### src/rtl/fft_sched_pkg.sv
// Shared types and address helper for the radix-2 DIT FFT stage scheduler.
// bf_addr() maps (stage, butterfly index) to the in-place operand pair and twiddle index.
package fft_sched_pkg;

    typedef enum logic [1:0] {
        IDLE,
        ISSUE,
        DRAIN,
        FIN
    } state_e;

    localparam int unsigned ADDR_MAXW = 16;

    typedef struct packed {
        logic [ADDR_MAXW-1:0] addr_a;
        logic [ADDR_MAXW-1:0] addr_b;
        logic [ADDR_MAXW-1:0] tw_idx;
    } bf_addr_t;

    function automatic bf_addr_t bf_addr(input int unsigned log2n,
                                         input int unsigned s,
                                         input int unsigned k);
        int unsigned half;
        int unsigned pos;
        int unsigned a;
        bf_addr_t    r;
        half     = 32'd1 << s;
        pos      = k & (half - 32'd1);
        a        = ((k >> s) << (s + 32'd1)) | pos;
        r.addr_a = ADDR_MAXW'(a);
        r.addr_b = ADDR_MAXW'(a | half);
        r.tw_idx = ADDR_MAXW'(pos << (log2n - 32'd1 - s));
        return r;
    endfunction

endpackage

### src/rtl/fft_addr_gen.sv
// Combinational butterfly address generator: (stage, k) -> addr_a, addr_b, tw_idx.
// Outputs are registered by the scheduler FSM.
module fft_addr_gen
    import fft_sched_pkg::*;
#(
    parameter int unsigned LOG2N = 3
) (
    input  logic [$clog2(LOG2N)-1:0] s,
    input  logic [LOG2N-2:0]         k,
    output logic [LOG2N-1:0]         addr_a,
    output logic [LOG2N-1:0]         addr_b,
    output logic [LOG2N-2:0]         tw_idx
);

    bf_addr_t r;
    logic     unused_hi;

    always_comb r = bf_addr(LOG2N, 32'(s), 32'(k));

    assign addr_a = r.addr_a[LOG2N-1:0];
    assign addr_b = r.addr_b[LOG2N-1:0];
    assign tw_idx = r.tw_idx[LOG2N-2:0];

    // Upper bits of the generic-width helper result are always zero here.
    assign unused_hi = ^{r.addr_a[ADDR_MAXW-1:LOG2N], r.addr_b[ADDR_MAXW-1:LOG2N],
                         r.tw_idx[ADDR_MAXW-1:LOG2N-1]};

endmodule

### src/rtl/fft_stage_scheduler.sv
// Radix-2 DIT FFT stage/butterfly sequencer with outstanding-op tracking and stage drain.
// Optional abort support is enabled by defining FFT_SCHED_ABORT_EN.
module fft_stage_scheduler
    import fft_sched_pkg::*;
#(
    parameter int unsigned LOG2N     = 3,
    parameter int unsigned MAX_OUTST = 4
) (
    input  logic                     Clock,
    input  logic                     nReset,
    input  logic                     start,
    output logic                     busy,
    output logic                     done,
    output logic                     err,
    output logic                     bf_valid,
    input  logic                     bf_ready,
    input  logic                     bf_done,
    output logic [LOG2N-1:0]         addr_a,
    output logic [LOG2N-1:0]         addr_b,
    output logic [LOG2N-2:0]         tw_idx,
    output logic [$clog2(LOG2N)-1:0] stage
`ifdef FFT_SCHED_ABORT_EN
    ,
    input  logic                     abort,
    output logic                     aborted
`endif
);

    localparam int unsigned HALF_N  = 1 << (LOG2N - 1);
    localparam int unsigned STAGE_W = $clog2(LOG2N);
    localparam int unsigned KW      = LOG2N - 1;
    localparam int unsigned OW      = $clog2(MAX_OUTST + 1);

    localparam logic [KW-1:0]      K_LAST    = KW'(HALF_N - 1);
    localparam logic [STAGE_W-1:0] S_LAST    = STAGE_W'(LOG2N - 1);
    localparam logic [OW-1:0]      OUTST_MAX = OW'(MAX_OUTST);

    state_e             state;
    state_e             state_nxt;
    logic [KW-1:0]      k;
    logic [KW-1:0]      k_nxt;
    logic [STAGE_W-1:0] s_nxt;
    logic [OW-1:0]      outst;
    logic [OW-1:0]      outst_nxt;
    logic               issue;
    logic               spurious;
    logic               err_nxt;
    logic               aborting;
    logic               aborting_nxt;
    logic               abort_req;
    logic [LOG2N-1:0]   a_nxt;
    logic [LOG2N-1:0]   b_nxt;
    logic [LOG2N-2:0]   tw_nxt;

`ifdef FFT_SCHED_ABORT_EN
    assign abort_req = abort;
`else
    assign abort_req = 1'b0;
`endif

    // Addresses are computed from next-state (s, k) so the registered outputs line up with bf_valid.
    fft_addr_gen #(
        .LOG2N(LOG2N)
    ) u_addr_gen (
        .s     (s_nxt),
        .k     (k_nxt),
        .addr_a(a_nxt),
        .addr_b(b_nxt),
        .tw_idx(tw_nxt)
    );

    always_comb begin
        issue        = bf_valid && bf_ready;
        spurious     = bf_done && (outst == '0);
        state_nxt    = state;
        s_nxt        = stage;
        k_nxt        = k;
        aborting_nxt = aborting;
        err_nxt      = err || spurious;
        outst_nxt    = outst + OW'(issue) - OW'(bf_done && !spurious);

        unique case (state)
            IDLE: begin
                if (start) begin
                    state_nxt = ISSUE;
                    s_nxt     = '0;
                    k_nxt     = '0;
                    err_nxt   = spurious;
                end
            end
            ISSUE: begin
                if (issue) begin
                    if (k == K_LAST) state_nxt = DRAIN;
                    else             k_nxt     = k + 1'b1;
                end
                if (abort_req) begin
                    aborting_nxt = 1'b1;
                    state_nxt    = DRAIN;
                end
            end
            DRAIN: begin
                if (abort_req) aborting_nxt = 1'b1;
                if (outst == '0) begin
                    if (aborting || abort_req) begin
                        state_nxt    = IDLE;
                        aborting_nxt = 1'b0;
                    end else if (stage != S_LAST) begin
                        state_nxt = ISSUE;
                        s_nxt     = stage + 1'b1;
                        k_nxt     = '0;
                    end else begin
                        state_nxt = FIN;
                    end
                end
            end
            FIN:     state_nxt = IDLE;
            default: state_nxt = IDLE;
        endcase
    end

    always_ff @(posedge Clock or posedge nReset) begin
        if (nReset) begin
            state    <= IDLE;
            stage    <= '0;
            k        <= '0;
            outst    <= '0;
            err      <= 1'b0;
            aborting <= 1'b0;
            busy     <= 1'b0;
            done     <= 1'b0;
            bf_valid <= 1'b0;
            addr_a   <= '0;
            addr_b   <= '0;
            tw_idx   <= '0;
        end else begin
            state    <= state_nxt;
            stage    <= s_nxt;
            k        <= k_nxt;
            outst    <= outst_nxt;
            err      <= err_nxt;
            aborting <= aborting_nxt;
            busy     <= (state_nxt != IDLE);
            done     <= (state_nxt == FIN);
            bf_valid <= (state_nxt == ISSUE) && (outst_nxt < OUTST_MAX);
            addr_a   <= a_nxt;
            addr_b   <= b_nxt;
            tw_idx   <= tw_nxt;
        end
    end

`ifdef FFT_SCHED_ABORT_EN
    // DRAIN only falls back to IDLE on the abort path.
    always_ff @(posedge Clock or posedge nReset) begin
        if (nReset) aborted <= 1'b0;
        else        aborted <= (state == DRAIN) && (state_nxt == IDLE);
    end
`endif

endmodule

### config.mk
export PLATFORM = asap7
export DESIGN_NAME = fft_stage_scheduler
export DESIGN_NICKNAME = d
export VERILOG_FILES = /design/src/rtl/fft_sched_pkg.sv /design/src/rtl/fft_addr_gen.sv /design/src/rtl/fft_stage_scheduler.sv
export SDC_FILE = /design/constraint.sdc
export NUM_CORES = 1
export LEC_CHECK = 0
export ABC_AREA = 1
export BUFFER_PORTS_ARGS = -buffer_cell BUFx2_ASAP7_75t_R
export CELL_PAD_IN_SITES_DETAIL_PLACEMENT = 1
export CELL_PAD_IN_SITES_GLOBAL_PLACEMENT = 1
export CORE_MARGIN = 1
export CORE_UTILIZATION = 49
export CORNER = WC
export DETAILED_ROUTE_END_ITERATION = 6
export MAX_ROUTING_LAYER = M5
export PLACE_DENSITY_LB_ADDON = 0.1
export SETUP_SLACK_MARGIN = 40.0
export SYNTH_ARGS = -nofsm -noshare
export SYNTH_HDL_FRONTEND = slang
export SYNTH_HIERARCHICAL = 1
export SYNTH_MINIMUM_KEEP_SIZE = 0
export SYNTH_SLANG_ARGS = --single-unit
export TNS_END_PERCENT = 10
### constraint.sdc
# times in ps, capacitances in fF
create_clock -name Clock -period 800 [get_ports Clock]
set_clock_uncertainty 15 [all_clocks]
set_input_delay 40 -clock Clock [delete_from_list [all_inputs] [get_ports Clock]]
set_output_delay 40 -clock Clock [all_outputs]
set_load 0.5 [all_outputs]
==> results of run 1 <==
==> worst max path at each step <==
stage                         from        end  slack [ps]  cells after the start
after floorplan           outst[1]   bf_valid         345                      8
after global placement    outst[1]  addr_b[1]         324                      7
after detailed placement  outst[1]  addr_b[1]         311                      7
after CTS                 outst[1]  addr_b[1]         304                      7
after global routing      outst[1]  addr_b[1]         281                      7
final                     outst[1]  addr_b[1]         303                      7
==> cells by family (layout without fill, tap and decap cells) <==
logic type,after synthesis,count (layout)
AND/OR/NAND/NOR,37,37
AO/OA/AOI/OAI,22,22
other,1,21
XOR/XNOR,2,2
adder cells (fa/ha/maj),1,1
flip-flops,21,21
buffers and inverters,36,58
==> cells in the final DEF, fill, tap and decap left out, types with 2 or more instances in the layout <==
cell type,netlist,final
NOR2x2,3,3
NAND2x2,6,6
INVx3,2,2
INVx2,4,4
DFFASRHQNx1,21,21
NAND3x2,2,2
NAND2x1,10,10
XOR2x2,2,2
OAI21x1,10,10
BUFx2,0,23
NOR2x1,10,10
INVx1,27,27
NAND3x1,3,3
TIEHIx1,1,21
OA21x2,2,2
AOI21x1,4,4
AO21x1,3,3
==> metrics by stage <==
step	instances	setup WS, ps
3_3_place_gp	199	324
2_1_floorplan	140	345
3_5_place_dp	199	311
5_1_grt	204	281
4_1_cts	204	304
6_report	204	303
==> worst min-delay path: stages <==
cell   delay (ps)
BUFx2          23
INVx1          10
BUFx2          72
==> state kept, by name, indices dropped and copies added (netlist names), 2 cells and up <==
signal and flops:
addr_a 3, addr_b 3, k 2, outst 3, stage 2, state 2
tw_idx 2
==> cell usage after synthesis <==
cell type	number	area (µm²)
AND2x4	1	0.146
AND3x1	1	0.0875
AO21x1	3	0.262
AO21x2	1	0.102
AO22x1	1	0.131
AOI21x1	4	0.467
BUFx3	1	0.0875
BUFx6f	1	0.146
DFFASRHQNx1	21	7.96
FAx1	1	0.204
INVx1	27	1.18
INVx2	4	0.233
INVx3	2	0.146
INVx4	1	0.0875
NAND2x1	10	0.875
NAND2x2	6	0.875
NAND3x1	3	0.481
NAND3x2	2	0.583
NOR2x1	10	0.875
NOR2x2	3	0.437
NOR3x1	1	0.160
OA21x2	2	0.204
OAI21x1	10	1.17
OAI22x1	1	0.146
TIEHIx1	1	0.0437
XOR2x2	2	0.321
==> routing by layer <==
layer / vias up / GRT usage [%] / part of all wire (%)
M1: 412 / - / -
M2: 594 / 13.3 / 36
M3: 48 / 14.1 / 53
M4: 12 / 1.64 / 7.7
M5: 0 / 1.98 / 2.8
M6: 0 / - / 0
M7: - / - / 0
==> layout make-up <==
cell class                 count  area, µm²  area share (%)
multi-input combinational     62       7.52            35.6
sequential                    21       7.96            37.6
tap                           42       1.22            5.79
tie                           21      0.919            4.34
clock buffer                   4      0.423            2.00
timing repair buffer          20       1.46            6.89
inverter                      34       1.65            7.79
==> power breakdown <==
part           switching (mW)  leakage [nW]  internal (mW)
clock                 0.00757          7.07        0.00714
combinational          0.0325           137         0.0245
sequential            0.00842          47.3         0.0334
total                  0.0485           191         0.0650
==> timing repair <==
action,CTS,global route
resized for setup,0,0
hold buffers,1,0
hold endpoints to repair,1,0
==> impl_metrics.csv, run 1 <==
group,metric,value,unit
pwr,powerDensity,5380,nW/µm²
die,die_area,63.4,µm²
sta,setup_viol,0,
worst_setup_path,path_max_fanout,7,
sta,fmax,2010,MHz
worst_setup_path,worst-path-buf-inv,1,
sta,hold_ws,0.614,ps
worst_setup_path,critPathMaxStageDelay,143,ps
clock_network,htreeDepth,1,
cells_and_area,fin_area,21.2,µm²
flow_run,drv_cap,0,
cells_and_area,postLayoutCoreUtil,63.4,%
worst_setup_path,start_kind,"flip-flop",
sta,worstMarginPinSlew,141,ps
clock_network,clk_latency,70,ps
route,wl_m3,151,µm
yosys,synth_cells,120,
sta,hold_viol,0,
route,vias_per_cell,5.23,
worst_setup_path,reg2reg_to,"addr_b[1]",
die,die_y,7.96,µm
worst_setup_path,crit_required,827,ps
clock_network,cts_sinks,21,
global_routing,grt_max_degree,22,
route,wl_m2,102,µm
placed_design,placed_cell_area,20.7,µm²
sta,fin_crit_sh,62.1,%
yosys,synth-xor-area-share,1.84,%
die,num_io_pins,19,
placed_design,port_buffers,18,
worst_setup_path,crit_family,"simple AND/OR/NAND/NOR gates",
global_routing,grt_pass1_wl,494,µm
worst_hold_path,hp-class,"in -> async",
worst_setup_path,endpoint_kind,"flip-flop",
yosys,synth_seq_area_share,45.7,%
route,via_count,1066,
die,coreArea,33.4,µm²
sta,finalMaxSlewViolations,0,
yosys,yosys_register_bits,21,
global_routing,grt_usage,8.36,%
route,drcViolationCount,0,
yosys,ys_warn_count,33,
sta,slew-limit-headroom,55.8,%
yosys,synth_comb_area_leader,"simple AND/OR/NAND/NOR gates",
sta,final.setup.tns,0,ps
global_routing,grt_pass1_vias,1132,
cells_and_area,layout.nets,169,
route,dr_wl_m4,22,µm
clock_network,postCtsSetupBuffers,0,
cells_and_area,diodes,0,
die,rows,21,
sta,rsz0062_at_grt,"false",
clock_network,tritoncts,"built",
cells_and_area,drive_gt1_share,29.6,%
route,detail_route.first_pass.iterations,2,
worst_setup_path,slowest_stage,"DFFASRHQNx1",
worst_setup_path,reg2reg_slack,303,ps
cells_and_area,fillers,253,
worst_setup_path,critical_path_arrival,524,ps
clock_network,cts.path.max_buffers,2,
route,wl_per_cell,1.40,µm
cells_and_area,area_delta_synth_final,21.5,%
global_routing,grt-ovfl-total,0,
route,drt-total-wl,285,µm
clock_network,path_clk_slew,57,ps
pwr,power,0.114,mW
die,die_x,7.96,µm
sta,min_period,497,ps
route,ant_nets,0,
worst_setup_path,rr_startpoint,"outst[1]",
outcome,outcome,"finished clean",
worst_setup_path,reg2reg_depth,7,
worst_setup_path,crit_type,"reg -> reg",
yosys,syn_area_per_cell,0.145,µm²
clock_network,cts_root_buf,"BUFx2",
yosys,synth_cell_types,26,
pwr,p_leak,191,nW
placed_design,place_congestion,0.547,
route,drt_iter0_drc,27,
die,start_util,52.2,%
placed_design,hpwlAfterDp,233,µm
yosys,syn_area,17.4,µm²
yosys,synth-simple-area-share,26.0,%
worst_setup_path,crit_chain,"NAND3x2, INVx1, NAND2x1, OAI21x1, OAI21x1, NAND2x1, NAND3x2",
yosys,synth_compound_area_share,14.2,%
yosys,synthAdderAreaFrac,1.17,%
pwr,vdd_drop_max,2.84,mV
clock_network,cts_made_buffers,3,
(Power assumes the default switching activity.)
==> run 2: changes to the inputs <==
- ABC_AREA: 1 -> 0
- CORE_UTILIZATION: 49 -> 45
- clock period: 800 -> 480 ps (I/O delays scaled with it)
==> run 2 against run 1 <==
Effect of this change: the run now ends with negative hold slack, negative setup slack unresolved; power increased by 66%; worst hold slack got worse by 2.7 ps; global-route usage decreased by 0.29 points; wire length decreased by 1.8%; cell area decreased by 3.9%; clock power increased by 65%; count of clock-buffer cells in the layout unchanged.
==> impl_metrics.csv, run 2 <==
group,metric,value,unit
outcome,outcome,"finished, violations left",
outcome,violations,"negative hold slack, negative setup slack",
pwr,p_leak,197,nW
worst_setup_path,crit_type,"reg -> reg",
sta,rsz0062_at_grt,"true",
flow_run,drv_cap,0,
global_routing,grt-ovfl-total,0,
worst_setup_path,path_max_fanout,2,
clock_network,htreeDepth,1,
cells_and_area,fillers,255,
yosys,yosys.area.top_type,"DFFASRHQNx1",
worst_setup_path,crit_family,"XOR/XNOR gates",
route,wl_m2,112,µm
cells_and_area,fin_area,20.3,µm²
placed_design,placed_cell_area,19.2,µm²
worst_setup_path,reg2reg_slack,-17,ps
worst_setup_path,rr_startpoint,"outst[2]",
worst_setup_path,reg2reg_depth,9,
cells_and_area,largestRegisters,"addr_a (3), addr_b (3), outst (3)",
route,dr_wl_m4,16,µm
sta,setup_viol,1,
die,die_y,7.88,µm
worst_setup_path,slowest_stage,"DFFASRHQNx1",
worst_setup_path,start_kind,"flip-flop",
worst_setup_path,reg2reg_to,"bf_valid",
worst_setup_path,crit_required,517,ps
die,die_x,7.88,µm
route,detail_route.first_pass.iterations,2,
sta,fin_crit_sh,104,%
worst_setup_path,endpoint_kind,"flip-flop",
global_routing,grt_usage,8.07,%
sta,layout_setup_ws,-16.8,ps
yosys,synth_cells,105,
yosys,synth_seq_area_share,51.1,%
yosys,synthArstFlopShare,100,%
clock_network,cts.path.max_buffers,2,
worst_setup_path,crit_chain,"AND3x2, NOR2x1, XNOR2x2, AND2x4, FAx1, XNOR2x2, XNOR2x2, AOI21x1, OA211x2",
die,die_area,62.1,µm²
route,drt_iter0_drc,29,
yosys,yosys_register_bits,21,
route,drt-total-wl,280,µm
cells_and_area,diodes,0,
cells_and_area,layout_common_cells,"BUFx2, INVx1, DFFASRHQNx1, TIEHIx1, AND3x1",
route,drcViolationCount,0,
die,num_io_pins,19,
worst_setup_path,cpMostUsedCell,"XNOR2x2",
sta,fmax,2010,MHz
cells_and_area,drive_gt1_share,38.8,%
sta,hold_viol,9,
clock_network,path_clk_slew,56,ps
yosys,syn_area_per_cell,0.148,µm²
yosys,synth_area_leaders,"DFFASRHQNx1, INVx1, AND3x1",
yosys,yosysTopAreaCellShare,51.1,%
cells_and_area,final_cell_count_no_fill,202,
clock_network,cts_root_buf,"BUFx2",
route,ant_nets,0,
sta,hold_ws,-2.08,ps
clock_network,clk_latency,70,ps
global_routing,grt_max_degree,22,
worst_hold_path,hp-class,"in -> async",
route,wl_m3,144,µm
yosys,yosysMostFrequentCell,"INVx1",
sta,min_period,497,ps
yosys,syn_area,15.6,µm²
sta,finalMaxSlewViolations,0,
pwr,powerDensity,9260,nW/µm²
yosys,ys_warn_count,33,
yosys,synthTopCellsByCount,"INVx1, DFFASRHQNx1, AND3x1",
worst_setup_path,critPathMaxStageDelay,107,ps
route,via_count,1061,
sta,worstMarginPinSlew,264,ps
pwr,vdd_drop_max,4.73,mV
placed_design,port_buffers,18,
placed_design,hpwlAfterDp,225,µm
worst_setup_path,worst-path-buf-inv,0,
placed_design,dp_slack,-17.8,ps
global_routing,grt_pass1_vias,1048,
global_routing,grt_pass1_wl,477,µm
worst_setup_path,critical_path_arrival,533,ps
placed_design,dp_cells,192,
die,rows,21,
clock_network,cts_sinks,21,
yosys,synth_cell_types,29,
cells_and_area,final_common_cell,"BUFx2",
clock_network,tritoncts,"built",
placed_design,place_congestion,0.533,
route,wl_per_cell,1.39,µm
clock_network,cts_made_buffers,3,
sta,slew-limit-headroom,17.5,%
cells_and_area,area_delta_synth_final,30.5,%
route,vias_per_cell,5.25,
die,coreArea,33.1,µm²
die,start_util,47.1,%
cells_and_area,layout.nets,167,
yosys,ys.flop_type,"DFFASRHQNx1",
run 2: cell types whose count changed in the layout (fill, tap and decap cells not counted), moves of 4 or more:
cell	change
NAND2x2	-6
AND3x1	+7
OR2x2	+5
OAI21x1	-10
NOR2x1	-7
NAND2x1	-8
BUFx2	+14
INVx1	-4
XNOR2x2	+4
run 2: power by group:
part           leakage [nW]  total (mW)  switching (mW)  internal, mW
Sequential             48.4      0.0648         0.00846        0.0563
Combinational           142      0.0993          0.0432        0.0560
Clock                  7.07      0.0242          0.0123        0.0119
Total                   197       0.188          0.0639         0.124
run 2: area by class of cell:
type,instances,area [µm²],area share [%]
clock buffers,4,0.423,2.08
inverters,25,1.15,5.67
multi-input cells,53,5.93,29.2
flip-flops and latches,21,7.96,39.2
well taps,42,1.22,6.03
tie cells,21,0.919,4.52
repair buffers,36,2.71,13.3
run 2: routing by layer:
layer,track usage [%],share of wire [%],vias up
M1,-,-,416
M2,13.3,40,605
M3,13.2,51,31
M4,1.81,5.7,9
M5,1.73,2.1,0
M6,-,0,0
M7,-,0,-
run 2: worst reg2reg max path, stage by stage (launching register included):
cell and delay, ps:
DFFASRHQNx1 107, AND3x2 42, NOR2x1 22, XNOR2x2 60, AND2x4 31, FAx1 36, XNOR2x2 64, XNOR2x2 44
AOI21x1 18, OA211x2 40
run 2: cell families (layout without fill, tap and decap cells):
group | Yosys count | after routing | synth area share [%]
xor gates and xnor gates | 4 | 4 | 4.12
AOI/OAI and AO/OA | 18 | 18 | 13.5
DFF | 21 | 21 | 51.1
buffers and inverters | 30 | 65 | 11.5
other | 1 | 21 | 0.281
adders and majority gates | 1 | 1 | 1.31
and+or+nand+nor | 30 | 30 | 18.2
run 2: worst max-delay path by stage:
| stage | start | to | slack, ps | depth (start not counted) |
|---|---|---|---|---|
| after global routing | outst[2] | bf_valid | -30 | 9 |
| after CTS | outst[2] | bf_valid | -19 | 9 |
| after floorplan | outst[1] | bf_valid | -55 | 10 |
| after detailed placement | outst[2] | bf_valid | -18 | 9 |
| after global placement | outst[0] | bf_valid | 5 | 9 |
| final | outst[2] | bf_valid | -17 | 9 |
run 2: through the flow:
stage	total power, mW	hold WS (ps)	utilization (%)	setup TNS [ps]
after global placement	0.157	48.8	58.1	0
after CTS	0.188	2.64	61.2	-19.3
after floorplan	0.145	19.6	-	-55.0
after detailed placement	0.159	50.0	58.1	-17.8
final	0.188	-2.08	61.5	-16.8
after global routing	0.196	4.70	61.5	-33.9
run 2: repair_timing:
action                                  in CTS  in global routing
pin swaps                                    8                  9
resized for setup                            5                  1
hold buffers                                 3                  0
setup buffers                                2                  1
endpoints found under the setup margin       6                 10
endpoints found under the hold margin        2                  0
==> run 3: changes to the inputs <==
- BUFFER_PORTS_ARGS: -buffer_cell BUFx2_ASAP7_75t_R -> -buffer_cell BUFx4_ASAP7_75t_R
- CORE_MARGIN: 1 -> unset
==> run 3 against run 2 <==
Effect of this change: the run ends with negative setup slack unresolved; sequential cell count did not move; die area did not move; count of clock-buffer cells in the layout did not move; worst setup slack improved by 4.3 ps; first-iteration DRC count rose by 6.9%; worst hold slack improved by 8.4 ps; largest cell class unchanged; largest power group unchanged.
==> impl_metrics.csv, run 3 (synthesis gave the netlist of run 2 again) <==
group,metric,value,unit
outcome,outcome,"finished, violations left",
outcome,violations,"negative setup slack",
cells_and_area,fillers,264,
route,detail_route.first_pass.iterations,2,
pwr,combPwrFrac,54.1,%
sta,layout_setup_ws,-12.6,ps
cells_and_area,layout.nets,166,
worst_hold_path,whs_path_depth,3,
cells_and_area,diodes,0,
placed_design,placed_cell_area,19.7,µm²
die,coreArea,33.1,µm²
global_routing,grt_max_degree,22,
global_routing,grt-ovfl-total,0,
sta,final.setup.tns,-12.6,ps
sta,slew-limit-headroom,17.9,%
cells_and_area,layout_common_cells,"INVx1, DFFASRHQNx1, TIEHIx1",
global_routing,grt_usage,8.69,%
pwr,powerDensity,9300,nW/µm²
route,ant_nets,0,
cells_and_area,final_common_cell,"INVx1",
placed_design,hpwlAfterDp,236,µm
route,via_count,1060,
die,die_area,62.1,µm²
placed_design,dp_slack,-11.0,ps
worst_setup_path,cpMostUsedCell,"XNOR2x2",
flow_run,drv_cap,0,
cells_and_area,postLayoutCoreUtil,62.5,%
worst_setup_path,crit_type,"reg -> reg",
cells_and_area,fin_area,20.7,µm²
route,wl_m3,156,µm
worst_setup_path,critical_path_arrival,530,ps
pwr,p_leak,211,nW
clock_network,htreeDepth,1,
die,die_x,7.88,µm
pwr,vdd_drop_max,4.47,mV
pwr,power.internal,0.128,mW
worst_setup_path,path_max_fanout,2,
clock_network,tritoncts,"built",
die,start_util,47.1,%
clock_network,clk_latency,71,ps
route,wl_per_cell,1.47,µm
sta,worstMarginPinSlew,263,ps
clock_network,cts_sinks,21,
pwr,clock_power_share,12.6,%
cells_and_area,largestRegisters,"addr_a (3), addr_b (3), outst (3)",
route,drt-total-wl,295,µm
sta,fmax,2030,MHz
worst_setup_path,slowest_stage,"DFFASRHQNx1",
pwr,switching_share,33.5,%
route,drcViolationCount,0,
worst_setup_path,start_kind,"flip-flop",
placed_design,place_congestion,0.534,
sta,setup_viol,1,
cells_and_area,area_delta_synth_final,32.8,%
clock_network,cts.path.max_buffers,2,
route,vias_per_cell,5.27,
die,die_y,7.88,µm
sta,hold_viol,0,
route,drt_iter0_drc,31,
worst_setup_path,crit_chain,"AND3x2, NOR2x1, XNOR2x2, AND2x4, FAx1, XNOR2x2, XNOR2x2, AOI21x1, OA211x2",
sta,finalMaxSlewViolations,0,
clock_network,cts_made_buffers,3,
pwr,pwr-share-seq,33.3,%
route,wl_m2,104,µm
worst_setup_path,critPathMaxStageDelay,105,ps
sta,fin_crit_sh,103,%
sta,min_period,493,ps
route,dr_wl_m4,27,µm
worst_setup_path,endpoint_kind,"flip-flop",
global_routing,grt_pass1_vias,1105,
cells_and_area,drive_gt1_share,37.7,%
die,num_io_pins,19,
worst_setup_path,crit_required,517,ps
worst_setup_path,reg2reg_depth,9,
pwr,p_switching,0.0644,mW
clock_network,cts_root_buf,"BUFx2",
global_routing,grt_pass1_wl,496,µm
sta,rsz0062_at_grt,"true",
pwr,power,0.192,mW
die,rows,21,
clock_network,path_clk_slew,56,ps
placed_design,port_buffers,18,
worst_hold_path,hp-class,"in -> reg",
run 3: cell count changes in the layout (fill, tap and decap cells not counted):
cell / change
BUFx2: -17
BUFx3: -1
BUFx4: +18
BUFx6f: -1
INVx1: +1
INVx2: -1
run 3: routing by layer:
layer  vias to the layer above  part of all wire, %  global-route usage, %
M4                           9                  9.2                   2.01
M5                           0                  2.4                   2.23
M7                           -                    0                      -
M6                           0                    0                      -
M1                         414                    -                      -
M2                         578                   35                   13.5
M3                          59                   53                   14.6
run 3: worst max-delay path: cells and delay by family, from the launching register on:
| kind | cells | cell delay, ps |
|---|---|---|
| adder cells (fa/ha/maj) | 1 | 35 |
| flip-flops | 1 | 105 |
| AND/OR/NAND/NOR | 3 | 92 |
| XOR/XNOR | 3 | 168 |
| AO/OA/AOI/OAI | 2 | 58 |
run 3: per-stage QoR:
stage | hold slack [ps] | std cells
6_report | 6.27 | 201
5_1_grt | 3.33 | 201
4_1_cts | 1.40 | 198
3_5_place_dp | 60.9 | 192
3_3_place_gp | 60.1 | 192
2_1_floorplan | 19.6 | 125
run 3: area by class of cell:
type / count / area [µm²] / share of cell area [%]
inverter: 25 / 1.14 / 5.50
timing repair buffer: 35 / 3.08 / 14.9
clock buffer: 4 / 0.423 / 2.05
sequential: 21 / 7.96 / 38.5
multi-input combinational: 53 / 5.93 / 28.7
tie: 21 / 0.919 / 4.44
tap: 42 / 1.22 / 5.92
run 3: power by group through the flow:
stage                     sequential [mW]  combinational (mW)  clock, mW
final                              0.0640               0.104     0.0243
after global routing               0.0649               0.110     0.0257
after CTS                          0.0642               0.102     0.0246
after detailed placement           0.0654              0.0991          0
after global placement             0.0647              0.0969          0
after floorplan                    0.0650              0.0797          0
run 3: final timing paths:
path / startpoint / endpoint / slack [ps]
max in group asynchronous: nReset / addr_b[0] / 385
worst max register to register: outst[2] / bf_valid / -13
worst min register to register: k[1] / k[1] / 92
min in group asynchronous: nReset / done / 8
worst max-delay path: outst[2] / bf_valid / -13
worst min-delay path: start / busy / 6
run 3: repair_timing:
action                                  CTS  global route
setup buffers                             1             2
hold buffers                              1             1
hold endpoints to repair                  1             1
pin swaps                                 2             2
endpoints found under the setup margin    6             7
resized for setup                         2             0
